## config.mk

```make
export PLATFORM = ihp-sg13g2
export DESIGN_NAME = complex_cal_sched
export DESIGN_NICKNAME = d
export VERILOG_FILES = /design/src/rtl/complex_cal_sched.sv
export SDC_FILE = /design/constraint.sdc
export NUM_CORES = 1
export LEC_CHECK = 0
export BUFFER_PORTS_ARGS = -buffer_cell sg13g2_buf_2
export CORE_ASPECT_RATIO = 0.7
export CORE_MARGIN = 20
export CORE_UTILIZATION = 45
export DETAILED_ROUTE_END_ITERATION = 7
export PLACE_DENSITY_LB_ADDON = 0.12
export SYNTH_ARGS = -nofsm -noshare
export SYNTH_HDL_FRONTEND = slang
export SYNTH_SLANG_ARGS = --single-unit
```

## constraint.sdc

```tcl
create_clock -name clk -period 3.3 [get_ports clk]
set_input_delay 0.66 -clock clk [delete_from_list [all_inputs] [get_ports clk]]
set_output_delay 0.66 -clock clk [all_outputs]
set_load 0.1 [all_outputs]
```

## src/rtl/complex_cal_sched.sv

```systemverilog
// complex_cal_sched: round-robin sharing of one complex_cal core by two
// requesters, with in-order tag steering of results and error monitoring.
module complex_cal_sched #(
    parameter int D_WIDTH = 8,
    parameter int MAX_OUT = 4,
    parameter int TIMEOUT = 64
) (
    input  logic               clk,
    input  logic               rst,
    input  logic               a_req_vld,
    output logic               a_req_rdy,
    input  logic               a_mode,
    input  logic [D_WIDTH-1:0] a_re_1,
    input  logic [D_WIDTH-1:0] a_im_1,
    input  logic [D_WIDTH-1:0] a_re_2,
    input  logic [D_WIDTH-1:0] a_im_2,
    input  logic               b_req_vld,
    output logic               b_req_rdy,
    input  logic               b_mode,
    input  logic [D_WIDTH-1:0] b_re_1,
    input  logic [D_WIDTH-1:0] b_im_1,
    input  logic [D_WIDTH-1:0] b_re_2,
    input  logic [D_WIDTH-1:0] b_im_2,
    output logic               a_rsp_vld,
    output logic               b_rsp_vld,
    output logic [D_WIDTH-1:0] rsp_re,
    output logic [D_WIDTH-1:0] rsp_im,
    output logic               cc_din_vld,
    output logic               cc_cal_mode,
    output logic [D_WIDTH-1:0] cc_din_re_1,
    output logic [D_WIDTH-1:0] cc_din_im_1,
    output logic [D_WIDTH-1:0] cc_din_re_2,
    output logic [D_WIDTH-1:0] cc_din_im_2,
    input  logic [D_WIDTH-1:0] cc_dout_re,
    input  logic [D_WIDTH-1:0] cc_dout_im,
    input  logic               cc_dout_vld,
    output logic               busy,
    input  logic               err_clr,
    output logic               err_unexp,
    output logic               err_timeout
);
    localparam int PW = $clog2(MAX_OUT);
    localparam int CW = PW + 1;
    localparam int WW = $clog2(TIMEOUT);

    logic               r_ptr;
    logic [CW-1:0]      r_cnt;
    logic [PW-1:0]      r_wp;
    logic [PW-1:0]      r_rp;
    logic [MAX_OUT-1:0] r_tag;
    logic [WW-1:0]      r_wd;

    logic w_elig;
    logic w_hs_a;
    logic w_hs_b;
    logic w_push;
    logic w_pop;
    logic w_empty;
    logic w_unexp;
    logic w_wd_hit;

    // r_ptr = 0 favours A, 1 favours B on a tie
    always_comb begin
        w_empty   = (r_cnt == '0);
        w_elig    = !rst && (r_cnt < CW'(MAX_OUT));
        a_req_rdy = w_elig && a_req_vld && (!b_req_vld || !r_ptr);
        b_req_rdy = w_elig && b_req_vld && (!a_req_vld || r_ptr);
        w_hs_a    = a_req_vld && a_req_rdy;
        w_hs_b    = b_req_vld && b_req_rdy;
        w_push    = w_hs_a || w_hs_b;
        w_pop     = cc_dout_vld && !w_empty;
        w_unexp   = cc_dout_vld && w_empty;
        w_wd_hit  = (r_wd == WW'(TIMEOUT - 1));
        busy      = !w_empty;
    end

    always_ff @(posedge clk or posedge rst) begin
        if (rst) begin
            r_ptr <= 1'b0;
            r_cnt <= '0;
            r_wp  <= '0;
            r_rp  <= '0;
            r_tag <= '0;
        end else begin
            if (w_push) begin
                r_tag[r_wp] <= w_hs_b;
                r_wp        <= r_wp + PW'(1);
                r_ptr       <= w_hs_a;
            end
            if (w_pop) begin
                r_rp <= r_rp + PW'(1);
            end
            r_cnt <= r_cnt + CW'(w_push) - CW'(w_pop);
        end
    end

    always_ff @(posedge clk or posedge rst) begin
        if (rst) begin
            cc_din_vld  <= 1'b0;
            cc_cal_mode <= 1'b0;
            cc_din_re_1 <= '0;
            cc_din_im_1 <= '0;
            cc_din_re_2 <= '0;
            cc_din_im_2 <= '0;
        end else begin
            cc_din_vld <= w_push;
            if (w_hs_a) begin
                cc_cal_mode <= a_mode;
                cc_din_re_1 <= a_re_1;
                cc_din_im_1 <= a_im_1;
                cc_din_re_2 <= a_re_2;
                cc_din_im_2 <= a_im_2;
            end else if (w_hs_b) begin
                cc_cal_mode <= b_mode;
                cc_din_re_1 <= b_re_1;
                cc_din_im_1 <= b_im_1;
                cc_din_re_2 <= b_re_2;
                cc_din_im_2 <= b_im_2;
            end
        end
    end

    always_ff @(posedge clk or posedge rst) begin
        if (rst) begin
            a_rsp_vld <= 1'b0;
            b_rsp_vld <= 1'b0;
            rsp_re    <= '0;
            rsp_im    <= '0;
        end else begin
            a_rsp_vld <= w_pop && !r_tag[r_rp];
            b_rsp_vld <= w_pop && r_tag[r_rp];
            if (w_pop) begin
                rsp_re <= cc_dout_re;
                rsp_im <= cc_dout_im;
            end
        end
    end

    // A new error event takes priority over a coincident clear
    always_ff @(posedge clk or posedge rst) begin
        if (rst) begin
            r_wd        <= '0;
            err_unexp   <= 1'b0;
            err_timeout <= 1'b0;
        end else begin
            if (w_empty || cc_dout_vld) begin
                r_wd <= '0;
            end else if (!w_wd_hit) begin
                r_wd <= r_wd + WW'(1);
            end
            if (w_unexp) begin
                err_unexp <= 1'b1;
            end else if (err_clr) begin
                err_unexp <= 1'b0;
            end
            if (w_wd_hit) begin
                err_timeout <= 1'b1;
            end else if (err_clr) begin
                err_timeout <= 1'b0;
            end
        end
    end
endmodule

```

==> results of run 1 <==
-- path summary, 6_finish.rpt --
path | endpoint | cells after the start
max reg2reg | cc_din_im_1[0] | 9
max | a_req_rdy | 6
min | err_timeout | 2
min reg2reg | err_timeout | 2
min in group asynchronous | cc_din_im_2[2] | 2
max in group asynchronous | cc_din_re_1[1] | 5
-- where the power goes --
| group | internal [mW] | switching, mW | total, mW |
|---|---|---|---|
| clock network | 0.372 | 0.232 | 0.604 |
| registers | 1.61 | 0.119 | 1.73 |
| logic | 0.349 | 1.15 | 1.50 |
| total | 2.33 | 1.50 | 3.83 |
-- layer usage --
metal / vias up / wire (um) / GRT usage, %
Metal1: 1472 / - / -
Metal2: 1221 / 6510 / 16.0
Metal3: 14 / 6470 / 13.5
Metal4: 0 / 65 / 0
Metal5: - / 0 / 0
-- logic make-up (layout without fill, tap and decap cells) --
logic type             Yosys count  count (layout)  share of synthesized area (%)
XOR/XNOR                         5               5                           1.23
flip-flops                      72              72                           59.6
AND/OR/NAND/NOR                 69              69                           9.89
multiplexers                    22              22                           7.08
buffers and inverters           63             245                           8.88
AO/OA/AOI/OAI                   80              80                           13.4
-- per-stage QoR --
step,power (mW),area (um^2)
after floorplan,2.93,5920
after global placement,3.23,7200
after detailed placement,3.25,7200
after CTS,3.86,7640
after global routing,3.98,7640
final,3.83,7640
-- critical path: cells and delay by family --
kind                   cells  cell delay, ps
and+or+nand+nor            2             180
buffers and inverters      4             520
-- sequential cells by signal, summed over array words and instances, names as in the netlist, 3 cells and up --
register     flops
r_wd             6
cc_din_im_2      8
cc_din_re_2      8
cc_din_re_1      8
cc_din_im_1      8
rsp_im           8
r_tag            4
rsp_re           8
r_cnt            3
-- cells in the mapped netlist --
cell type and instances:
or2_1 1, mux2_1 21, nand4_1 1, nor3_2 2, nand2b_1 1, nand2_1 40, inv_1 42, buf_1 3
nand3b_1 1, nand3_1 8, nor2b_1 4, a22oi_1 34, buf_2 7, nor3_1 2, dfrbpq_1 72, mux4_1 1
o21ai_1 4, and4_1 1, xnor2_1 5, a221oi_1 1, nand2b_2 1, nor2_1 4, buf_4 4, nor2_2 1
inv_8 2, buf_8 5, a21oi_1 41, and3_1 2
-- layout make-up --
type                            count  share of cell area, %
Sequential cell                    72                   46.2
Multi-Input combinational cell    176                   24.5
Inverter                           44                   3.47
Timing Repair Buffer              176                   20.1
Clock buffer                       17                   5.13
Clock inverter                      8                  0.570
==> results.md, run 1 <==
* H-tree levels at 4
* Worst-path clk slew at 30 ps
* Critical path class: in2out
* Power density over cell area at 502 nW/um^2
* GPL Wtd Cong at 0.565
* Setup Skew at roughly 1.9 ps
* Syn_nets at about 400
* Synth area leader: dfrbpq_1
* Final core utilization at a little over 60%
* Hold-fix buffers, CTS at 0
* Final Max Tran Viols at 0
* Final HPWL DP at 10.7 mm
* CTS tree: built
* Setup WS pre-CTS at 1260 ps
* # rows at 24
* Commonest non-fill, non-tap cell in the layout: buf_2
* Share of layout cells above drive strength 1 at 33.9%
* Critical path required time at 2640 ps
* Maximum operating frequency at 0.494 GHz
* Hold Startpoint: err_timeout
* Synth-to-Final Area Change at 28.9%
* Status: finished with violations
* Max transition margin at 89.6%
* Initial antenna violation count at 0
* Crit Reg-Reg Startpoint: r_cnt[2]
* Hold slack final at ~290 ps
* Area contributors post-synth: dfrbpq_1 (60%), mux2_1 (6.4%), a21oi_1 (6.3%), a22oi_1 (6.2%), nand2_1 (4.9%)
* Setup crit start kind: input pin
* Post-route setup TNS at 0 ps
* Die area at 24100 um^2
* Measured slew at the worst slew-check pin at 261 ps
* Drt via density at between 5 and 6
* N_taps at 0
* Leak Pwr at around 350 nW
* Crit-path max cell delay at 220 ps
* Root Driver: buf_4
* Buffers on Ports at 144
* Max clock buf depth at 2
* Nets@finish at 575
* Gr usage total at 7.31%
* #FFs+latches synth at between 70 and 80
* Mean Syn Cell Area at ~19 um^2
* Failing checks: max-fanout violations
* Total wire length at 13.1 mm
* Setup WS post-layout at 1270 ps
* Layout fillers at about 660
* HP Class: reg2reg
* Sink Count at between 70 and 80
* Post-CTS Setup Inserts at 0
* Syn Inst Count at between 300 and 400
* First-pass GRT wire length at 19.3 mm
* DRT iter0 DRCs at 123
* Dpl cells at 468
* Fin crit share at 61.4%
* Commonest cells after routing, fill and taps aside: buf_2 (144), dfrbpq_1 (72), inv_1 (50)
* TritonCTS Buffers at 17
* Tmin final at 2030 ps
* Core Region at 12400 um^2
* Cell variety after synth at 28
* Cell mode on critical path: buf_2
* I/O pin cnt at 145
* Vias at 2707
* Die Ht at 136 um
* Yosys warns at 1
* Die W at 177 um
* Setup repair after global routing missed its margin: false
* R2R Setup Slk at 1790 ps
* Worst VDD drop at roughly 8.2 mV
* Vias in the first global route at 2946
* # DRC at 0
* Post-route ant nets at 0
* Mapped cell area at about 5900 um^2
* Endpoints failing setup at 0
* CP cell instances: buf_2 > nor2_2 > nand3_1 > buf_1 > inv_8 > buf_2
* PostCTS Resize Cnt at 0
* Largest net degree at the start of global routing at 17
* Synth top area share at 59.6%
* Fin. Hold Viols at 0
* Crit-path slowest cell: buf_2
* # diodes at 0
* Crit-path max FO at 8
* Crit path from: rst
* Initial core utilization at 47.7%
* Critical Path AT at 1370 ps
* Final Non-Filler Cells at 493
* Max cap viols at 0
* Clock Latency Late Sink at between 300 and 400 ps
* GRT overflow at 0
* Routed wire per std cell at 26.5 um
* Register Area at 3530 um^2
* Sequential area share after synthesis at 59.6%
* CP Capture Type: output pin
* Max-fanout violation count at 1
* First-pass iteration count of the detailed router at 4
* Multi-input logic area at about 1900 um^2
Note: power is estimated with default switching activity, not from simulation.
==> run 2, diff against run 1 <==
- ABC_AREA: unset -> 1
- clock period: 3.3 -> 1.9 ns (I/O delays scaled with it)
==> run 2 against run 1 <==
  * The run still ends with max-fanout violations unresolved
  * Sequential power is 82% higher
  * Setup slack worse by 890 ps
  * Register-to-register slack worse by 1200 ps
  * Sequential cell count stayed put
  * Sequential share of layout area is 0.25 points lower
  * Synthesized cell count is 3.5% higher
  * First-iteration DRC count is 24% lower
  * Design area is 0.55% higher
  * Global-route usage is 0.26 points higher
  * Critical path depth is 2 lower
  * Critical endpoint is now b_req_rdy
  * Largest cell class unchanged
  * Largest power group unchanged
==> results.md, run 2 <==
* Status: finished with violations
* Failing checks: max-fanout violations
* Worst-path clk slew at 30 ps (about the same)
* # diodes at 0 (unchanged)
* PostCTS Resize Cnt at 0 (unchanged)
* Leak Pwr at 335 nW (-3.8%)
* Most instantiated cells after synthesis: dfrbpq_1 (72), nand2_1 (51), o21ai_1 (43)
* Maximum operating frequency at 0.659 GHz
* GPL Wtd Cong at 0.585 (+3.6%)
* # DRC at 0 (unchanged)
* Critical path class: reg2out
* #FFs+latches synth at 72 (unchanged)
* Nets@finish at 594 (+3.3%)
* Vias in the first global route at 3033 (+3.0%)
* Max-fanout violation count at 1 (unchanged)
* R2R Setup Slk at 550 ps (-1240 ps)
* Fin. Hold Viols at 0 (unchanged)
* Die area at 23800 um^2 (-1.0%)
* Synth-to-Final Area Change at 31.4%
* HP Class: in2reg
* Critical Path AT at 1140 ps (-230 ps)
* Routed wire per std cell at 25.6 um (-3.4%)
* Vias at 2716 (+0.33%)
* Endpoints failing setup at 0 (unchanged)
* Reg2reg path depth at 7 (-2)
* Post-CTS Setup Inserts at 0 (unchanged)
* TritonCTS Buffers at 17 (unchanged)
* Hold-fix buffers, CTS at 0 (unchanged)
* Sink Count at 72 (unchanged)
* Critical path required time at 1520 ps (-1120 ps)
* Setup WS pre-CTS at 327 ps (-934 ps)
* Yosys warns at 1 (unchanged)
* Mean Syn Cell Area at 18.1 um^2 (-4.7%)
* Clock Latency Late Sink at 320 ps (about the same)
* Post-route ant nets at 0 (unchanged)
* Cell variety after synth at 22 (-21%)
* I/O pin cnt at 145 (unchanged)
* Total wire length at 13.1 mm (+0.34%)
* Max transition margin at 88.2% (-1.4 points)
* Power density over cell area at 942 nW/um^2 (+88%)
* Final HPWL DP at 10.7 mm (-0.67%)
* # rows at 24 (unchanged)
* Die W at 176 um (-0.53%)
* Crit-path max FO at 6 (-2)
* Crit Reg-Reg Startpoint: r_cnt[2]
* Root Driver: buf_4
* Commonest cells after routing, fill and taps aside: buf_2 (143), dfrbpq_1 (72), nand2_1 (51)
* Synth area leader: dfrbpq_1
* Reg-to-Reg End: cc_din_re_1[4]
* Main flop type after synthesis: dfrbpq_1
* CTS tree: built
* Synth top area share at 60.4% (+0.82 points)
* Post-route setup TNS at 0 ps (unchanged)
* Initial core utilization at 47.4% (-0.33 points)
* Buffers on Ports at 144 (unchanged)
* Setup WS post-layout at 382 ps (-893 ps)
* GRT overflow at 0 (unchanged)
* Final core utilization at 62.3% (+0.77 points)
* Design Area, Final at 7680 um^2 (+0.55%)
* DRT iter0 DRCs at 93 (-24%)
* Tmin final at 1520 ps
* Measured slew at the worst slew-check pin at 296 ps (+35.2 ps)
* Mapped cell area at 5840 um^2 (-1.4%)
* Syn Inst Count at 322 (+3.5%)
* Sequential area share after synthesis at 60.4% (+0.82 points)
* Commonest non-fill, non-tap cell in the layout: buf_2
* Gr usage total at 7.58% (+0.26 points)
* Max clock buf depth at 2 (unchanged)
* First-pass GRT wire length at 19.9 mm (+3.4%)
* Syn_nets at 410 (+2.8%)
* Die Ht at 135 um (-0.49%)
* N_taps at 0 (unchanged)
* Max cap viols at 0 (unchanged)
* First-pass iteration count of the detailed router at 4 (unchanged)
* Area post-placement at 7240 um^2 (+0.58%)
* Initial antenna violation count at 0 (unchanged)
* Crit path from: r_cnt[2]
* Worst VDD drop at 14.6 mV (+78%)
* CP Capture Type: output pin
* H-tree levels at 4 (unchanged)
* Fin crit share at 79.9%
* Final Max Tran Viols at 0 (unchanged)
* Core Region at 12300 um^2 (-0.70%)
* Share of layout cells above drive strength 1 at 32.6% (-1.3 points)
* CP endpoint: b_req_rdy
* Leading cell type by number of instances after synthesis: dfrbpq_1
* Drt via density at 5.30 (-3.4%)
* Area contributors post-synth: dfrbpq_1 (60%), o21ai_1 (6.7%), a21oi_1 (6.4%), nand2_1 (6.3%), mux2_1 (5.0%)
* Setup Skew at 2.93 ps (+1.04 ps)
* Setup crit start kind: flip-flop
* Setup repair after global routing missed its margin: false
* Hold Startpoint: err_clr
* Largest net degree at the start of global routing at 17 (unchanged)
-- run 2: cell families after synthesis --
kind of cell,Yosys count,share of synthesized area (%)
compound gates,86,13.5
mux,16,4.97
xor+xnor,6,1.49
buf+inv,35,5.59
flops,72,60.4
simple gates,107,14.0
-- run 2: worst min path at each step --
stage / endpoint / slack, ps / cells past startpoint
2_1_floorplan: r_tag[0] / 270 / 2
3_3_place_gp: err_unexp / 280 / 2
3_5_place_dp: r_tag[0] / 280 / 2
4_1_cts: err_timeout / 200 / 2
5_1_grt: err_timeout / 200 / 2
6_report: err_timeout / 210 / 2
-- run 2: worst max-delay path, stage by stage, from the launching register on --
cell	delay, ps
dfrbpq_1	200
nor2_2	70
nand3_1	210
inv_1	90
buf_2	240
-- run 2: cell type report --
cell class,count,area (um^2)
multi-input cells,215,1990
clock inverters,8,43.5
inverters,17,94.3
repair buffers,183,1630
flip-flops and latches,72,3530
fillers,673,4640
clock buffers,17,392
-- run 2: routing by layer --
metal   routed length (um)  GRT usage [%]  share of wire, %
Metal3                5980           12.7                46
Metal4                  65         0.0983              0.50
Metal2                7050           18.2                54
Metal5                   0              0                 0
-- run 2: report_power, final --
part | total (mW) | switching, mW | internal [mW]
sequential | 3.15 | 0.221 | 2.93
combinational | 3.04 | 2.38 | 0.666
clock | 1.05 | 0.402 | 0.645
-- run 2: per-stage QoR --
step	cells	total power, mW	hold slack (ps)
after floorplan	322	5.57	268
after CTS	512	7.30	197
after global routing	512	7.52	197
final	512	7.24	210
after detailed placement	487	6.23	284
after global placement	487	6.21	278
==> run 3, diff against run 2 <==
- clock period: 1.9 -> 1.4 ns (I/O delays scaled with it)
==> run 3 against run 2 <==
  * The flow still finishes with violations (max-fanout violations)
  * Non-clock buffer count rose by 12
  * Sequential power grew 36%
  * Sequential cell count did not move
  * Critical path type unchanged
  * First-iteration DRC count up 41%
  * Via count up 4.0%
  * Critical endpoint is now busy
==> results.md, run 3 (synthesis gave the netlist of run 2 again) <==
* First-pass iteration count of the detailed router at 4 (unchanged)
* Commonest cells after routing, fill and taps aside: buf_2 (151), dfrbpq_1 (72), nand2_1 (51)
* Leak Pwr at 329 nW (-1.9%)
* Tmin final at around 1300 ps
* Comb power frac at 42.5% (+0.5 points)
* Critical Path AT at 1050 ps (-90 ps)
* Routed wire per std cell at 26.0 um (+1.8%)
* Max clock buf depth at 2 (unchanged)
* # diodes at 0 (unchanged)
* Die area at 23800 um^2 (unchanged)
* CTS tree: built
* TritonCTS Buffers at 17 (unchanged)
* Max-fanout violation count at 1 (unchanged)
* Final Max Tran Viols at 0 (unchanged)
* Int Power at 5.80 mW (+37%)
* Endpoints failing setup at 0 (unchanged)
* Reg-to-Reg End: cc_din_im_2[4]
* GPL Wtd Cong at 0.575 (-1.8%)
* Setup crit start kind: flip-flop
* Maximum operating frequency at 0.753 GHz
* CP cell instances: nor2_1 > nand2_1 > buf_2
* Crit Reg-Reg Startpoint: r_cnt[2]
* Design Area, Final at 7860 um^2 (+2.4%)
* Sw Share at 41.6% (+0.14 points)
* Share of layout cells above drive strength 1 at 34.5% (+1.9 points)
* Die Ht at 135 um (unchanged)
* Setup Skew at 2.71 ps (-0.218 ps)
* Failing checks: max-fanout violations
* Final Non-Filler Cells at 524 (+2.3%)
* Sink Count at 72 (unchanged)
* Root Driver: buf_4
* Max cap viols at 0 (unchanged)
* Post-route setup TNS at 0 ps (unchanged)
* Crit-path slowest cell: buf_2
* WHS Endpoint: err_timeout
* CP Capture Type: output pin
* Clk pwr share at 14.5% (about the same)
* Initial antenna violation count at 0 (unchanged)
* Crit-path max FO at 3 (-3)
* # rows at 24 (unchanged)
* Hold Startpoint: err_clr
* I/O pin cnt at 145 (unchanged)
* Crit-path max cell delay at 230 ps (about the same)
* Measured slew at the worst slew-check pin at 229 ps (-67.0 ps)
* HP Class: in2reg
* Core Region at 12300 um^2 (unchanged)
* Dpl cells at 495 (+1.6%)
* Die W at 176 um (unchanged)
* DRT iter0 DRCs at 131 (+41%)
* Gr usage total at 7.92% (+0.34 points)
* Worst-path clk slew at 30 ps (about the same)
* Pwr Total at 9.93 mW (+37%)
* # DRC at 0 (unchanged)
* Post-route ant nets at 0 (unchanged)
* Worst Hold Path Cells at 2 (unchanged)
* Worst VDD drop at 19.1 mV (+31%)
* Synth-to-Final Area Change at 34.6%
* Area post-placement at 7400 um^2 (+2.1%)
* Fin. Hold Viols at 0 (unchanged)
* Total wire length at 13.6 mm (+4.1%)
* Buffers on Ports at 144 (unchanged)
* Clock Latency Late Sink at 330 ps (about the same)
* Final core utilization at 63.8% (+1.5 points)
* Fin crit share at ~95%
* R2R Setup Slk at 160 ps (-390 ps)
* GRT overflow at 0 (unchanged)
* Reg2reg path depth at 8 (+1)
* Status: finished with violations
* N_taps at 0 (unchanged)
* Setup repair after global routing missed its margin: false
* Switching Power at 4.13 mW (+38%)
* Critical path class: reg2out
* Largest net degree at the start of global routing at 17 (unchanged)
* Vias in the first global route at 3070 (+1.2%)
* H-tree levels at 4 (unchanged)
* Final HPWL DP at 11.0 mm (+3.1%)
* Register share of total power at 43.0% (-0.5 points)
* Drt via density at 5.39 (+1.6%)
* Critical path required time at 1120 ps (-400 ps)
* First-pass GRT wire length at 20.8 mm (+4.4%)
* Initial core utilization at 47.4% (unchanged)
* Max transition margin at 90.9% (+2.7 points)
* Commonest non-fill, non-tap cell in the layout: buf_2
* Nets@finish at 606 (+2.0%)
* Vias at 2825 (+4.0%)
* Power density over cell area at 1260 nW/um^2 (+34%)
-- run 3: changes by cell type in the layout (fill, tap and decap cells not counted), sizes merged --
cell | previous run | this run
buf | 200 | 212
-- run 3: through the flow --
step	setup WS, ps	hold slack, ps
detailed placement	39.1	283
floorplan	95.2	268
global placement	139	279
CTS	21.2	84.6
global route	10.9	89.2
finish	72.2	104
-- run 3: routing by layer --
layer | vias to the layer above | wire, um | global-route usage, %
Metal3 | 22 | 6130 | 12.7
Metal2 | 1277 | 7430 | 19.9
Metal1 | 1526 | - | -
Metal5 | - | 0 | 0
Metal4 | 0 | 85 | 0
-- run 3: area by class of cell --
class	instances	area, um^2
Timing Repair Buffer	195	1810
Inverter	17	98.0
Multi-Input combinational cell	215	1990
Fill cell	659	4460
Clock buffer	17	392
Clock inverter	8	43.5
Sequential cell	72	3530
-- run 3: how the worst max path moves through the flow --
stage | depth (start not counted) | start | slack (ps) | end
after global placement | 8 | rst | 140 | cc_din_re_1[4]
after floorplan | 6 | rst | 100 | b_req_rdy
after global routing | 3 | r_cnt[2] | 10 | busy
after detailed placement | 8 | rst | 40 | cc_din_im_2[4]
final | 3 | r_cnt[2] | 70 | busy
after CTS | 5 | r_cnt[2] | 20 | a_req_rdy
-- run 3: power by group through the flow --
stage               Clock [mW]  Sequential (mW)  Combinational [mW]
floorplan                    0             6.59               0.957
CTS                       1.47             4.28                4.25
detailed placement           0             4.30                4.23
global route              1.54             4.34                4.43
finish                    1.44             4.27                4.22
global placement             0             4.28                4.19
-- run 3: repair_timing --
action,in CTS,in global routing
setup buffers,1,3
resized for setup,1,0
setup endpoints to repair,2,2
pin swaps,1,1
hold buffers,0,0
-- run 3: critical path, delay by kind of cell (launching register included) --
kind                   cells  cell delay (ps)
and+or+nand+nor            2              290
buffers and inverters      1              230
DFF                        1              200
